[src/rtl/i2c_pkg.sv]
// Shared types and constants for the I2C bus filter: bus state encoding,
// counter widths and the START/STOP qualification helper.
package i2c_pkg;

    localparam int FILT_CNT_W    = 4;
    localparam int TIMEOUT_CNT_W = 15;

    typedef enum logic [0:0] {
        ST_IDLE = 1'b0,
        ST_BUSY = 1'b1
    } bus_state_e;

    // SDA moves towards 'rising' while SCL was high before and is still high now.
    function automatic logic sda_edge_scl_high(
        input logic scl_prev,
        input logic scl_cur,
        input logic sda_prev,
        input logic sda_cur,
        input logic rising
    );
        return scl_prev & scl_cur & (sda_prev != sda_cur) & (sda_cur == rising);
    endfunction

endpackage

[src/rtl/i2c_glitch_filter.sv]
// One I2C line: 2-flop synchronizer followed by a saturating-match counter that
// only accepts a new level after FILT_LEN consecutive identical samples.
module i2c_glitch_filter
    import i2c_pkg::*;
#(
    parameter int FILT_LEN = 3
) (
    input  logic clk,
    input  logic reset,
    input  logic line_in,
    output logic line_f
);

    localparam logic [FILT_CNT_W-1:0] FILT_LEN_C = FILT_CNT_W'(FILT_LEN);

    logic                  sync1_r;
    logic                  sync2_r;
    logic [FILT_CNT_W-1:0] cnt_r;
    logic                  filt_r;

    if (FILT_LEN < 1 || FILT_LEN > 15) begin : g_bad_filt_len
        $error("i2c_glitch_filter: FILT_LEN must be within 1..15");
    end

    // Synchronize the pin, then flip the filtered level once the mismatch has persisted long enough.
    always_ff @(posedge clk) begin
        if (reset) begin
            sync1_r <= 1'b1;
            sync2_r <= 1'b1;
            cnt_r   <= {FILT_CNT_W{1'b0}};
            filt_r  <= 1'b1;
        end else begin
            sync1_r <= line_in;
            sync2_r <= sync1_r;
            if (sync2_r != filt_r) begin
                if ((cnt_r + 4'd1) == FILT_LEN_C) begin
                    filt_r <= ~filt_r;
                    cnt_r  <= {FILT_CNT_W{1'b0}};
                end else begin
                    cnt_r  <= cnt_r + 4'd1;
                end
            end else begin
                cnt_r <= {FILT_CNT_W{1'b0}};
            end
        end
    end

    assign line_f = filt_r;

endmodule

[src/rtl/i2c_bus_filter.sv]
// I2C bus front end: filtered SCL/SDA, SCL edge pulses, START/STOP detection
// and bus-busy tracking. Define I2C_BUS_TIMEOUT_EN to release a stuck BUSY state.
module i2c_bus_filter
    import i2c_pkg::*;
#(
    parameter int FILT_LEN    = 3,
    parameter int TIMEOUT_CYC = 25000
) (
    input  logic clk_25,
    input  logic reset,
    input  logic scl_in,
    input  logic sda_in,
    output logic scl_f,
    output logic sda_f,
    output logic scl_rise,
    output logic scl_fall,
    output logic start,
    output logic stop,
    output logic busy,
    output logic timeout
);

    logic       scl_f_s;
    logic       sda_f_s;
    logic       scl_d_r;
    logic       sda_d_r;
    logic       scl_rise_r;
    logic       scl_fall_r;
    logic       start_r;
    logic       stop_r;
    logic       busy_r;
    logic       start_s;
    logic       stop_s;
    logic       timeout_hit_s;
    bus_state_e state_r;
    bus_state_e state_next;

    if (TIMEOUT_CYC < 1 || TIMEOUT_CYC > 32767) begin : g_bad_timeout
        $error("i2c_bus_filter: TIMEOUT_CYC must be within 1..32767");
    end

    i2c_glitch_filter #(.FILT_LEN(FILT_LEN)) u_scl_filt (
        .clk     (clk_25),
        .reset   (reset),
        .line_in (scl_in),
        .line_f  (scl_f_s)
    );

    i2c_glitch_filter #(.FILT_LEN(FILT_LEN)) u_sda_filt (
        .clk     (clk_25),
        .reset   (reset),
        .line_in (sda_in),
        .line_f  (sda_f_s)
    );

    // A simultaneous SCL change blocks both conditions because SCL must be high in both cycles.
    assign start_s = sda_edge_scl_high(scl_d_r, scl_f_s, sda_d_r, sda_f_s, 1'b0);
    assign stop_s  = sda_edge_scl_high(scl_d_r, scl_f_s, sda_d_r, sda_f_s, 1'b1);

    // Bus ownership next-state.
    always_comb begin
        state_next = state_r;
        case (state_r)
            ST_IDLE: begin
                if (start_s) begin
                    state_next = ST_BUSY;
                end else begin
                    state_next = ST_IDLE;
                end
            end
            ST_BUSY: begin
                if (stop_s || timeout_hit_s) begin
                    state_next = ST_IDLE;
                end else begin
                    state_next = ST_BUSY;
                end
            end
            default: state_next = ST_IDLE;
        endcase
    end

    // Delayed filtered levels, registered event pulses and the bus state.
    always_ff @(posedge clk_25) begin
        if (reset) begin
            scl_d_r    <= 1'b1;
            sda_d_r    <= 1'b1;
            scl_rise_r <= 1'b0;
            scl_fall_r <= 1'b0;
            start_r    <= 1'b0;
            stop_r     <= 1'b0;
            state_r    <= ST_IDLE;
            busy_r     <= 1'b0;
        end else begin
            scl_d_r    <= scl_f_s;
            sda_d_r    <= sda_f_s;
            scl_rise_r <= scl_f_s & ~scl_d_r;
            scl_fall_r <= ~scl_f_s & scl_d_r;
            start_r    <= start_s;
            stop_r     <= stop_s;
            state_r    <= state_next;
            busy_r     <= (state_next == ST_BUSY);
        end
    end

`ifdef I2C_BUS_TIMEOUT_EN
    localparam logic [TIMEOUT_CNT_W-1:0] TIMEOUT_LIM = TIMEOUT_CNT_W'(TIMEOUT_CYC);

    logic [TIMEOUT_CNT_W-1:0] to_cnt_r;
    logic                     timeout_r;
    logic                     idle_high_s;

    assign idle_high_s   = scl_f_s & sda_f_s & (scl_f_s == scl_d_r) & (sda_f_s == sda_d_r);
    assign timeout_hit_s = (state_r == ST_BUSY) & idle_high_s
                         & ((to_cnt_r + 15'd1) == TIMEOUT_LIM);

    // Count idle-high cycles while BUSY; any line activity restarts the count.
    always_ff @(posedge clk_25) begin
        if (reset) begin
            to_cnt_r  <= {TIMEOUT_CNT_W{1'b0}};
            timeout_r <= 1'b0;
        end else begin
            timeout_r <= timeout_hit_s;
            if ((state_r == ST_BUSY) && idle_high_s && !timeout_hit_s) begin
                to_cnt_r <= to_cnt_r + 15'd1;
            end else begin
                to_cnt_r <= {TIMEOUT_CNT_W{1'b0}};
            end
        end
    end

    assign timeout = timeout_r;
`else
    assign timeout_hit_s = 1'b0;
    assign timeout       = 1'b0;
`endif

    assign scl_f    = scl_f_s;
    assign sda_f    = sda_f_s;
    assign scl_rise = scl_rise_r;
    assign scl_fall = scl_fall_r;
    assign start    = start_r;
    assign stop     = stop_r;
    assign busy     = busy_r;

endmodule

[config.mk]
export PLATFORM = asap7
export DESIGN_NAME = i2c_bus_filter
export DESIGN_NICKNAME = d
export VERILOG_FILES = /design/src/rtl/i2c_pkg.sv /design/src/rtl/i2c_glitch_filter.sv /design/src/rtl/i2c_bus_filter.sv
export SDC_FILE = /design/constraint.sdc
export NUM_CORES = 1
export LEC_CHECK = 0
export BUFFER_PORTS_ARGS = -buffer_cell BUFx4_ASAP7_75t_R
export CAP_MARGIN = 25
export CORE_AREA = 1 1 5.8 6
export CORNER = BC
export CTS_BUF_LIST = BUFx16f_ASAP7_75t_R
export DETAILED_ROUTE_END_ITERATION = 6
export DIE_AREA = 0 0 6.8 7
export MAX_ROUTING_LAYER = M5
export PLACE_DENSITY = 0.75
export SYNTH_ARGS = -nofsm -noshare
export SYNTH_HDL_FRONTEND = slang
export SYNTH_SLANG_ARGS = --single-unit
export TNS_END_PERCENT = 10
[constraint.sdc]
# times in ps, capacitances in fF
create_clock -name clk_25 -period 160 [get_ports clk_25]
set_clock_uncertainty 10 [all_clocks]
set_input_delay 24 -clock clk_25 [delete_from_list [all_inputs] [get_ports clk_25]]
set_output_delay 24 -clock clk_25 [all_outputs]
set_load 5 [all_outputs]
==> summary.log, run 1 <==
qor: setup_path.cp.required 126 ps
qor: route.num_vias 694
qor: placed_design.pre_cts_ws 19.6 ps
qor: setup_path.r2r_setup_slack 28 ps
qor: setup_path.worstSetupEndpointType primary output
qor: cells_and_area.layout.nets 104
qor: grt.globalRoute.totalOverflow 0
qor: cells_and_area.layout_overhead_on_the_synthesized_area 25.2%
qor: run_status.outcome finished clean
qor: yosys.top_area_cell_type_share_of_the_netlist_area 51.0%
qor: clock_tree.cts_max_path_buffers 2
qor: timing.timing.final.hold_violations 0
qor: yosys.synth_common_cells DFFHQNx1_ASAP7_75t_R, INVx1_ASAP7_75t_R, NAND2x1_ASAP7_75t_R
qor: power_and_ir_drop.power.combinational.fraction 2.8%
qor: setup_path.critical_path_class reg -> out
qor: yosys.synthMostInstantiatedCell DFFHQNx1_ASAP7_75t_R
qor: timing.timing.fmax 6460 MHz
qor: placed_design.dp_hpwl 120 um
qor: worst_hold_path.timing.hold.worst_path_depth 2
qor: clock_tree.cts_tree built
qor: placed_design.final_weighted_congestion_of_routability_driven_global_placement 0.493
qor: route.routed_wl 156 um
qor: timing.finalCritPeriodShare 96.7%
qor: grt.maximum_number_of_pins_on_one_net_before_global_route_repair 12
qor: floorplan.die_area 47.6 sq um
qor: power_and_ir_drop.p_leak 9.73 nW
qor: power_and_ir_drop.seq_power_share 44.0%
qor: clock_tree.post-cts-setup-buffer-count 0
qor: yosys.mappedNetlistArea 12.0 sq um
qor: clock_tree.clk_root_buffer_cell BUFx16f_ASAP7_75t_R
qor: clock_tree.numCtsBuffers 3
qor: floorplan.die_height 7 um
qor: floorplan.start_util 52.0%
qor: placed_design.number_of_port_buffers 10
qor: clock_tree.cts.reportedPaths.clkPinSlew 9 ps
qor: floorplan.ioPinCount 12
qor: floorplan.core_area 23.1 sq um
qor: route.drt-initial-drc-count 5
qor: power_and_ir_drop.power.internal 0.000381 W
qor: route.vias_per_cell 5.14
qor: timing.layout_setup_ws 5.28 ps
qor: yosys.synth.distinct_cells 22
qor: yosys.yosys_warnings 1
qor: yosys.synthArstFlopShare 0%
qor: setup_path.cp-start-kind register
qor: floorplan.die_width 6.80 um
qor: timing.maxSlewHeadroom 86.7%
qor: power_and_ir_drop.netSwitchingFraction 17.8%
qor: timing.setup_total_negative_slack 0 ps
qor: route.drtAntennaViolNets 0
qor: worst_hold_path.hp-start sda_in
qor: grt.grt_pass1_wl 276 um
qor: yosys.synth_top_area_cell DFFHQNx1_ASAP7_75t_R
qor: timing.finalMaxSlewViolations 0
qor: yosys.cells_after_synthesis 85
qor: yosys.dominantRegCellSynth DFFHQNx1_ASAP7_75t_R
qor: route.drt_drc_violations_left 0
qor: clock_tree.cts_max_level 1
qor: floorplan.rows 18
qor: cells_and_area.layout.filler_cells 123
qor: setup_path.crit-reg2reg-launch u_scl_filt.cnt_r[0]
qor: placed_design.dp_cells 130
qor: yosys.syn-num-nets 89
qor: yosys.avgSynthCellArea 0.141 sq um
qor: grt.grtUsageTotal 6.14%
qor: timing.grt_setup_unrepaired false
qor: timing.report.final.setup_viol 0
qor: yosys.ys_seq_elements 21
qor: power_and_ir_drop.pwr-share-clk 53.3%
qor: grt.first_global_vias 690
qor: timing.worst-slew-pin-transition 42.6 ps
qor: timing.final_critical_path_required_period 155 ps
qor: power_and_ir_drop.p_switching 0.0000824 W
qor: power_and_ir_drop.vdd_drop_max 13,500 uV
qor: setup_path.cp_max_fo 7
qor: worst_hold_path.hold_end u_sda_filt.sync1_r
qor: worst_hold_path.worst_hold_path_type in -> reg
qor: cells_and_area.stdcell_count 135
qor: setup_path.worstReg2RegEnd u_scl_filt.cnt_r[3]
qor: route.routed_wire_length_per_instance 1.16 um
qor: setup_path.number_of_cells_on_the_worst_reg_to_reg_path 3
qor: setup_path.worstPathArrival 121 ps
qor: power_and_ir_drop.design_power_total 0.000463 W
qor: clock_tree.clock-sinks 21
qor: cells_and_area.insertedDiodeCount 0
qor: clock_tree.clk-insertion-delay-late 29 ps
qor: cells_and_area.post_route_cells_drive_above_1_share 32.3%
qor: yosys.synth.area.top_cells DFFHQNx1_ASAP7_75t_R, NAND2x1_ASAP7_75t_R, INVx1_ASAP7_75t_R
qor: route.first_pass_iters 2
qor: yosys.seq_area_frac_synth 51.0%
qor: run.max_cap_viol_count 0
qor: power_and_ir_drop.cellPowerDensity 30,800 nW/um^2
## cells in the final DEF, fill, tap and decap left out
cell type | netlist | final
AND3x2_ASAP7_75t_R | 4 | 4
AND5x1_ASAP7_75t_R | 2 | 2
AOI21x1_ASAP7_75t_R | 1 | 1
DFFHQNx2_ASAP7_75t_R | 0 | 1
OR3x1_ASAP7_75t_R | 4 | 4
NAND2x1_ASAP7_75t_R | 8 | 8
OR3x2_ASAP7_75t_R | 1 | 1
OR5x1_ASAP7_75t_R | 1 | 1
TIELOx1_ASAP7_75t_R | 1 | 1
XOR2x2_ASAP7_75t_R | 2 | 2
AO21x1_ASAP7_75t_R | 2 | 2
BUFx16f_ASAP7_75t_R | 0 | 3
DFFHQNx1_ASAP7_75t_R | 21 | 20
BUFx2_ASAP7_75t_R | 1 | 1
NOR2x1_ASAP7_75t_R | 3 | 3
AND2x2_ASAP7_75t_R | 2 | 2
OR2x2_ASAP7_75t_R | 4 | 4
XOR2x1_ASAP7_75t_R | 2 | 2
OAI21x1_ASAP7_75t_R | 4 | 4
BUFx3_ASAP7_75t_R | 0 | 1
INVx1_ASAP7_75t_R | 13 | 14
BUFx4_ASAP7_75t_R | 0 | 10
OA31x2_ASAP7_75t_R | 2 | 2
AND3x1_ASAP7_75t_R | 5 | 5
INVx2_ASAP7_75t_R | 1 | 1
## kinds of logic after synthesis
kind of cell / after synthesis / share of synthesized area, %
and+or+nand+nor: 34 / 26.1
xor gates and xnor gates: 4 / 5.58
buffers and inverters: 16 / 7.04
AOI/OAI and AO/OA: 9 / 9.95
DFF: 21 / 51.0
other: 1 / 0.364
## timing repair
item,4_1_cts,5_1_grt
hold buffers,1,0
endpoints found under the setup margin,0,1
hold endpoints to repair,1,0
resized for setup,0,1
## metal layers
layer	global-route usage (%)	vias to the layer above	share of wire (%)	wire, um
M1	-	295	-	-
M6	-	0	0	0
M2	10.2	361	40	62
M7	-	-	0	0
M4	2.60	4	9.6	15
M5	2.39	0	2.6	4
M3	8.33	34	47	74
## power by group through the flow
stage               sequential, W  combinational, W  clock [W]
CTS                      0.000204         0.0000127   0.000248
global placement         0.000208         0.0000121          0
detailed placement       0.000208         0.0000122          0
floorplan                0.000208        0.00000880          0
global route             0.000204         0.0000132   0.000256
finish                   0.000204         0.0000128   0.000247
## metrics by stage
| stage | instance area (sq um) | hold WS, ps | util (%) |
|---|---|---|---|
| after floorplan | 12.0 | 8.73 | - |
| after global placement | 14.0 | 20.7 | 60.4 |
| after detailed placement | 14.0 | 20.7 | 60.4 |
| after CTS | 15.0 | 5.50 | 65.1 |
| after global routing | 15.0 | 4.46 | 65.2 |
| final | 15.0 | 4.82 | 65.2 |
## sequential cells by signal, indices dropped and copies added (netlist names)
name / flops
stop: 1
start: 1
u_scl_filt.line_f: 1
u_sda_filt.sync1_r: 1
state_r: 1
scl_d_r: 1
u_sda_filt.sync2_r: 1
u_scl_filt.sync2_r: 1
u_sda_filt.line_f: 1
u_scl_filt.sync1_r: 1
u_sda_filt.cnt_r: 4
scl_fall: 1
scl_rise: 1
sda_d_r: 1
u_scl_filt.cnt_r: 4
## worst max-delay path, cell delays in order (launching register included)
cell and delay [ps]:
DFFHQNx2_ASAP7_75t_R 53, INVx1_ASAP7_75t_R 14, BUFx4_ASAP7_75t_R 24
## final cells by class
cell class,instances,area [sq um],area share [%]
Clock buffer,3,0.962,6.40
Clock inverter,1,0.0437,0.291
Inverter,14,0.627,4.17
Multi-Input combinational cell,47,5.00,33.2
Sequential cell,21,6.14,40.8
Tap cell,36,1.05,6.98
Tie cell,1,0.0437,0.291
Timing Repair Buffer,12,1.18,7.85
## worst max-delay path by stage
stage / startpoint / endpoint / slack [ps] / cells after the start
floorplan: u_scl_filt.cnt_r[1] / u_scl_filt.cnt_r[3] / 29 / 3
finish: u_scl_filt.line_f / scl_f / 5 / 2
detailed placement: u_scl_filt.line_f / u_scl_filt.cnt_r[2] / 20 / 3
CTS: u_scl_filt.line_f / scl_f / 1 / 2
global placement: u_scl_filt.line_f / u_scl_filt.cnt_r[1] / 22 / 3
global route: u_scl_filt.line_f / scl_f / 2 / 2
Note: power is estimated with default switching activity, not from simulation.
==> run 2, diff against run 1 <==
- CTS_BUF_LIST: BUFx16f_ASAP7_75t_R -> BUFx4_ASAP7_75t_R BUFx8_ASAP7_75t_R BUFx16f_ASAP7_75t_R
- clock period: 160 -> 170 ps (I/O delays scaled with it)
==> run 2 against run 1 <==
Compared with the run above: critical path depth stayed put; core utilization is 1.3 points lower; sequential share of layout area is 0.81 points higher; die area stayed put; sequential power is 7% lower; final cell count is 3.0% higher; non-clock buffer count is 4 higher; via count is 0.86% lower; total power is 32% lower; sequential cell count stayed put; final area is 1.9% lower; global-route usage hardly changed; largest cell class unchanged.
==> summary.log, run 2 (same netlist as run 1, synthesis figures left out) <==
qor: floorplan.core_area 23.1 sq um
qor: route.routed-wl-m3 66 um
qor: route.num_vias 688
qor: floorplan.die_area 47.6 sq um
qor: cells_and_area.layout_commonest_cell DFFHQNx1_ASAP7_75t_R
qor: route.drtAntennaViolNets 0
qor: clock_tree.cts_max_level 1
qor: timing.timing.final.hold_violations 0
qor: placed_design.final_weighted_congestion_of_routability_driven_global_placement 0.493
qor: timing.setup_total_negative_slack 0 ps
qor: cells_and_area.post_route_cells_drive_above_1_share 35.9%
qor: grt.grt_pass1_wl 275 um
qor: clock_tree.cts_max_path_buffers 2
qor: timing.finalMaxSlewViolations 0
qor: timing.finalCritPeriodShare 96.1%
qor: cells_and_area.seq_area 6.14 sq um
qor: grt.maximum_number_of_pins_on_one_net_before_global_route_repair 12
qor: grt.globalRoute.totalOverflow 0
qor: cells_and_area.top_regs u_scl_filt.cnt_r x4, u_sda_filt.cnt_r x4
qor: power_and_ir_drop.pwr-share-clk 35.5%
qor: power_and_ir_drop.power.combinational.fraction 4.3%
qor: route.first_pass_iters 2
qor: grt.first_global_vias 713
qor: setup_path.critical_path_class reg -> out
qor: power_and_ir_drop.cellPowerDensity 21,300 nW/um^2
qor: timing.timing.fmax 6120 MHz
qor: cells_and_area.most-common-layout-cells DFFHQNx1_ASAP7_75t_R, BUFx4_ASAP7_75t_R, INVx1_ASAP7_75t_R, NAND2x1_ASAP7_75t_R, AND3x1_ASAP7_75t_R
qor: worst_hold_path.worst_hold_path_type in -> reg
qor: run_status.outcome finished clean
qor: timing.final_critical_path_required_period 163 ps
qor: power_and_ir_drop.seq_power_share 60.2%
qor: clock_tree.numCtsBuffers 3
qor: power_and_ir_drop.power.internal 0.000251 W
qor: route.vias_per_cell 4.95
qor: timing.layout_setup_ws 6.63 ps
qor: route.drt-m2-wl 61 um
qor: timing.maxSlewHeadroom 86.7%
qor: power_and_ir_drop.netSwitchingFraction 20.2%
qor: cells_and_area.area_of_combinational_cells_with_multiple_inputs 5.00 sq um
qor: setup_path.worstSetupEndpointType primary output
qor: power_and_ir_drop.p_leak 9.22 nW
qor: route.drt-initial-drc-count 20
qor: timing.worst-slew-pin-transition 42.6 ps
qor: setup_path.cp_max_fo 5
qor: cells_and_area.layout_overhead_on_the_synthesized_area 22.8%
qor: timing.report.final.setup_viol 0
qor: setup_path.crit_path_max_incr_delay 53 ps
qor: cells_and_area.layout.filler_cells 130
qor: clock_tree.cts.reportedPaths.clkPinSlew 17 ps
qor: floorplan.die_width 6.80 um
qor: route.routed_wire_length_per_instance 1.06 um
qor: cells_and_area.layout.nets 108
qor: power_and_ir_drop.vdd_drop_max 8880 uV
qor: route.drt_drc_violations_left 0
qor: floorplan.rows 18
qor: floorplan.die_height 7 um
qor: run.max_cap_viol_count 0
qor: setup_path.critical_path.cell_chain INVx1 > BUFx4
qor: setup_path.cp-start-kind register
qor: clock_tree.clk-insertion-delay-late 39 ps
qor: timing.timing.hold.ws 5.98 ps
qor: placed_design.pre_cts_ws 29.6 ps
qor: placed_design.dp_hpwl 113 um
qor: setup_path.worst_path_max_delay_cell DFFHQNx1_ASAP7_75t_R
qor: setup_path.cp.required 135 ps
qor: floorplan.start_util 52.0%
qor: clock_tree.cts_tree built
qor: placed_design.number_of_port_buffers 10
qor: timing.grt_setup_unrepaired false
qor: grt.grtUsageTotal 6.16%
qor: power_and_ir_drop.p_switching 0.0000634 W
qor: cells_and_area.insertedDiodeCount 0
qor: floorplan.ioPinCount 12
qor: clock_tree.clk_root_buffer_cell BUFx4_ASAP7_75t_R
qor: clock_tree.clock-sinks 21
qor: setup_path.worstPathArrival 128 ps
qor: route.dr_wl_m4 15 um
qor: route.routed_wl 148 um
==> run 2: cell type report <==
class | instances | share of cell area [%]
clock buffer | 4 | 2.77
inverter | 14 | 4.25
sequential | 21 | 41.6
timing repair buffer | 16 | 10.1
tap | 36 | 7.11
multi-input combinational | 47 | 33.9
tie | 1 | 0.296
==> run 2: timing repair <==
item	CTS	global route
gates cloned	0	0
setup buffers	0	2
endpoints found under the setup margin	1	1
hold buffers	4	0
hold endpoints to repair	3	0
pin swaps	0	0
gates resized for setup	1	0
==> run 2: power groups by stage <==
stage / Combinational [W] / Sequential, W / Clock (W)
floorplan: 0.00000828 / 0.000196 / 0
global placement: 0.0000113 / 0.000196 / 0
detailed placement: 0.0000114 / 0.000196 / 0
CTS: 0.0000134 / 0.000189 / 0.000113
global route: 0.0000141 / 0.000189 / 0.000119
finish: 0.0000134 / 0.000189 / 0.000112
==> run 2: worst paths after layout <==
path	startpoint	slack [ps]	endpoint	cells past startpoint
worst max-delay path	u_sda_filt.line_f	7	sda_f	2
worst min-delay path	sda_in	6	u_sda_filt.sync1_r	3
worst max register to register	u_scl_filt.line_f	31	u_scl_filt.cnt_r[2]	4
worst min register to register	u_sda_filt.sync1_r	21	u_sda_filt.sync2_r	1
==> run 2: layer usage <==
| metal | part of all wire (%) | global-route usage (%) |
|---|---|---|
| M2 | 41 | 9.66 |
| M6 | 0 | - |
| M3 | 45 | 8.39 |
| M4 | 10 | 2.60 |
| M5 | 3.4 | 2.93 |
| M7 | 0 | - |
==> run 2: per-stage QoR <==
step	area (sq um)	std cells	total power, W	util [%]
after floorplan	12.0	85	0.000204	-
after global placement	13.9	129	0.000208	60.0
after global routing	14.8	139	0.000322	63.9
final	14.8	139	0.000314	63.9
after CTS	14.6	137	0.000316	63.1
after detailed placement	13.9	129	0.000208	60.0
==> run 2: worst max-delay path, delay by kind of cell, from the launching register on <==
family	cells	cell delay, ps
flip-flops	1	53
buffers and inverters	2	36
==> run 3, diff against run 2 <==
--- a/config.mk
+++ b/config.mk
@@ -9,3 +9,3 @@
 export CAP_MARGIN = 25
-export CORE_AREA = 1 1 5.8 6
+export CORE_AREA = 1 1 5.9 6.1
 export CORNER = BC
@@ -13,7 +13,9 @@
 export DETAILED_ROUTE_END_ITERATION = 6
-export DIE_AREA = 0 0 6.8 7
+export DIE_AREA = 0 0 6.9 7.1
 export MAX_ROUTING_LAYER = M5
-export PLACE_DENSITY = 0.75
+export PLACE_DENSITY = 0.73
 export SYNTH_ARGS = -nofsm -noshare
 export SYNTH_HDL_FRONTEND = slang
+export SYNTH_HIERARCHICAL = 1
+export SYNTH_MINIMUM_KEEP_SIZE = 0
 export SYNTH_SLANG_ARGS = --single-unit
--- a/constraint.sdc
+++ b/constraint.sdc
@@ -5,2 +5,2 @@
 set_output_delay 25.5 -clock clk_25 [all_outputs]
-set_load 5 [all_outputs]
+set_load 10 [all_outputs]
==> run 3 against run 2 <==
Compared with the run above: total power increased by 0.39%; setup slack got worse by 0.96 ps; sequential cell count unchanged; sequential share of layout area fell by 0.54 points; critical path depth unchanged; maximum frequency down 0.59%; die area up 2.9%; synthesized cell count rose by 1.2%; first-iteration DRC count decreased by 15%; sequential power hardly changed; critical path type unchanged; critical endpoint is now scl_f.
==> summary.log, run 3 <==
qor: run.max_cap_viol_count 0
qor: timing.layout_setup_ws 5.67 ps
qor: clock_tree.post-cts-setup-buffer-count 0
qor: power_and_ir_drop.netSwitchingFraction 20.6%
qor: power_and_ir_drop.cellPowerDensity 21,200 nW/um^2
qor: setup_path.cp_max_fo 5
qor: route.drt-initial-drc-count 17
qor: timing.grt_setup_unrepaired false
qor: timing.final_critical_path_required_period 164 ps
qor: timing.timing.final.hold_violations 0
qor: power_and_ir_drop.seq_power_share 60.0%
qor: power_and_ir_drop.design_power_total 0.000316 W
qor: route.routed_wire_length_per_instance 1.09 um
qor: floorplan.core_area 23.6 sq um
qor: setup_path.worstSetupEndpointType primary output
qor: cells_and_area.top_regs u_scl_filt/cnt_r x4, u_sda_filt/cnt_r x4
qor: yosys.mappedNetlistArea 12.3 sq um
qor: yosys.cells_after_synthesis 86
qor: floorplan.start_util 51.9%
qor: yosys.synth_common_cells DFFHQNx1_ASAP7_75t_R, INVx1_ASAP7_75t_R, AND3x1_ASAP7_75t_R
qor: clock_tree.clk-insertion-delay-late 38 ps
qor: grt.grtUsageTotal 5.76%
qor: floorplan.ioPinCount 12
qor: power_and_ir_drop.p_switching 0.0000649 W
qor: cells_and_area.post_route_cells_drive_above_1_share 35.3%
qor: yosys.top_area_cell_type_share_of_the_netlist_area 49.9%
qor: worst_hold_path.worst_hold_path_type in -> reg
qor: power_and_ir_drop.vdd_drop_max 10,000 uV
qor: setup_path.critical_path_class reg -> out
qor: cells_and_area.layout.nets 107
qor: yosys.synthArstFlopShare 0%
qor: yosys.synth.area.top_cells DFFHQNx1_ASAP7_75t_R, INVx1_ASAP7_75t_R, XOR2x1_ASAP7_75t_R
qor: cells_and_area.layout.filler_cells 114
qor: power_and_ir_drop.power.combinational.fraction 4.5%
qor: yosys.yosys_warnings 34
qor: floorplan.rows 18
qor: clock_tree.cts_max_path_buffers 2
qor: cells_and_area.layout_commonest_cell DFFHQNx1_ASAP7_75t_R
qor: timing.timing.fmax 6090 MHz
qor: route.routed_wl 150 um
qor: clock_tree.cts_max_level 1
qor: cells_and_area.most-common-layout-cells DFFHQNx1_ASAP7_75t_R, INVx1_ASAP7_75t_R, BUFx4_ASAP7_75t_R, AND3x1_ASAP7_75t_R, OAI21x1_ASAP7_75t_R
qor: floorplan.die_width 6.90 um
qor: clock_tree.numCtsBuffers 3
qor: clock_tree.clock-sinks 21
qor: yosys.synthMostInstantiatedCell DFFHQNx1_ASAP7_75t_R
qor: timing.maxSlewHeadroom 86.8%
qor: timing.timing.hold.ws 5.53 ps
qor: timing.setup_total_negative_slack 0 ps
qor: timing.report.final.setup_viol 0
qor: timing.finalCritPeriodShare 96.7%
qor: floorplan.die_height 7.10 um
qor: floorplan.die_area 49.0 sq um
qor: route.vias_per_cell 4.93
qor: clock_tree.clk_root_buffer_cell BUFx4_ASAP7_75t_R
qor: yosys.dominantRegCellSynth DFFHQNx1_ASAP7_75t_R
qor: power_and_ir_drop.pwr-share-clk 35.4%
qor: grt.globalRoute.totalOverflow 0
qor: clock_tree.cts_tree built
qor: setup_path.cp.required 135 ps
qor: placed_design.pre_cts_ws 30.4 ps
qor: setup_path.cp-start-kind register
qor: cells_and_area.final_design_area_no_fill 14.9 sq um
qor: placed_design.place_area 14.3 sq um
qor: route.num_vias 680
qor: placed_design.number_of_port_buffers 10
qor: yosys.avgSynthCellArea 0.143 sq um
qor: route.drtAntennaViolNets 0
qor: placed_design.dp_hpwl 121 um
qor: yosys.synth_top_area_cell DFFHQNx1_ASAP7_75t_R
qor: grt.maximum_number_of_pins_on_one_net_before_global_route_repair 12
qor: placed_design.final_weighted_congestion_of_routability_driven_global_placement 0.487
qor: yosys.syn-num-nets 90
qor: timing.finalMaxSlewViolations 0
qor: cells_and_area.layout_overhead_on_the_synthesized_area 21.6%
qor: yosys.seq_area_frac_synth 49.9%
qor: route.drt_drc_violations_left 0
qor: yosys.ys_seq_elements 21
qor: timing.worst-slew-pin-transition 42.3 ps
qor: grt.grt_pass1_wl 266 um
qor: power_and_ir_drop.p_leak 9.71 nW
qor: route.first_pass_iters 3
qor: run_status.outcome finished clean
qor: yosys.synth.distinct_cells 24
qor: clock_tree.cts.reportedPaths.clkPinSlew 17 ps
qor: grt.first_global_vias 652
qor: setup_path.worstPathArrival 129 ps
qor: cells_and_area.insertedDiodeCount 0
qor: power_and_ir_drop.power.internal 0.000251 W
[run 3: critical path, stage by stage, from the launching register on]
cell and delay, ps:
DFFHQNx1_ASAP7_75t_R 47, INVx2_ASAP7_75t_R 14, BUFx4_ASAP7_75t_R 28
[run 3: path summary, 6_finish.rpt]
path / startpoint / slack, ps / depth (start not counted) / to
min: reset / 6 / 3 / stop
max: u_scl_filt/line_f / 6 / 2 / scl_f
min reg2reg: u_sda_filt/sync1_r / 21 / 1 / u_sda_filt/sync2_r
max reg2reg: u_scl_filt/line_f / 35 / 4 / state_r
[run 3: kinds of logic after synthesis]
family | Yosys count | share of synthesized area, %
AND/OR/NAND/NOR | 30 | 24.9
AO/OA/AOI/OAI | 8 | 9.04
other | 1 | 0.357
XOR/XNOR | 6 | 8.32
flip-flops | 21 | 49.9
buffers and inverters | 20 | 7.49
[run 3: metal layers]
layer	share of wire (%)	wire, um	GRT usage [%]	vias up
M1	-	-	-	294
M2	43	65	9.32	355
M3	46	69	8.01	25
M4	6.0	9	1.84	6
M5	3.3	5	2.72	0
M6	0	0	-	0
M7	0	0	-	-
[run 3: final cells by class]
cell class	count	area, sq um	area share [%]
sequential	21	6.12	41.1
tie	1	0.0437	0.293
multi-input combinational	44	5.18	34.7
tap	36	1.05	7.04
timing repair buffer	13	1.24	8.31
inverter	19	0.875	5.87
clock buffer	4	0.408	2.74
[run 3: power groups by stage]
stage / clock network, W / logic [W] / registers (W)
finish: 0.000112 / 0.0000143 / 0.000189
global route: 0.000120 / 0.0000149 / 0.000189
CTS: 0.000114 / 0.0000143 / 0.000189
detailed placement: 0 / 0.0000128 / 0.000196
global placement: 0 / 0.0000127 / 0.000196
floorplan: 0 / 0.00000924 / 0.000196
[run 3: metrics by stage]
stage          std cells  utilization [%]
2_1_floorplan         86                -
3_3_place_gp         131             60.4
3_5_place_dp         131             60.4
4_1_cts              138             63.1
5_1_grt              138             63.1
6_report             138             63.1
[run 3: what timing repair did]
action / 4_1_cts / 5_1_grt
hold buffers: 3 / 0
resized for setup: 0 / 1
hold endpoints to repair: 3 / 0
endpoints found under the setup margin: 0 / 1
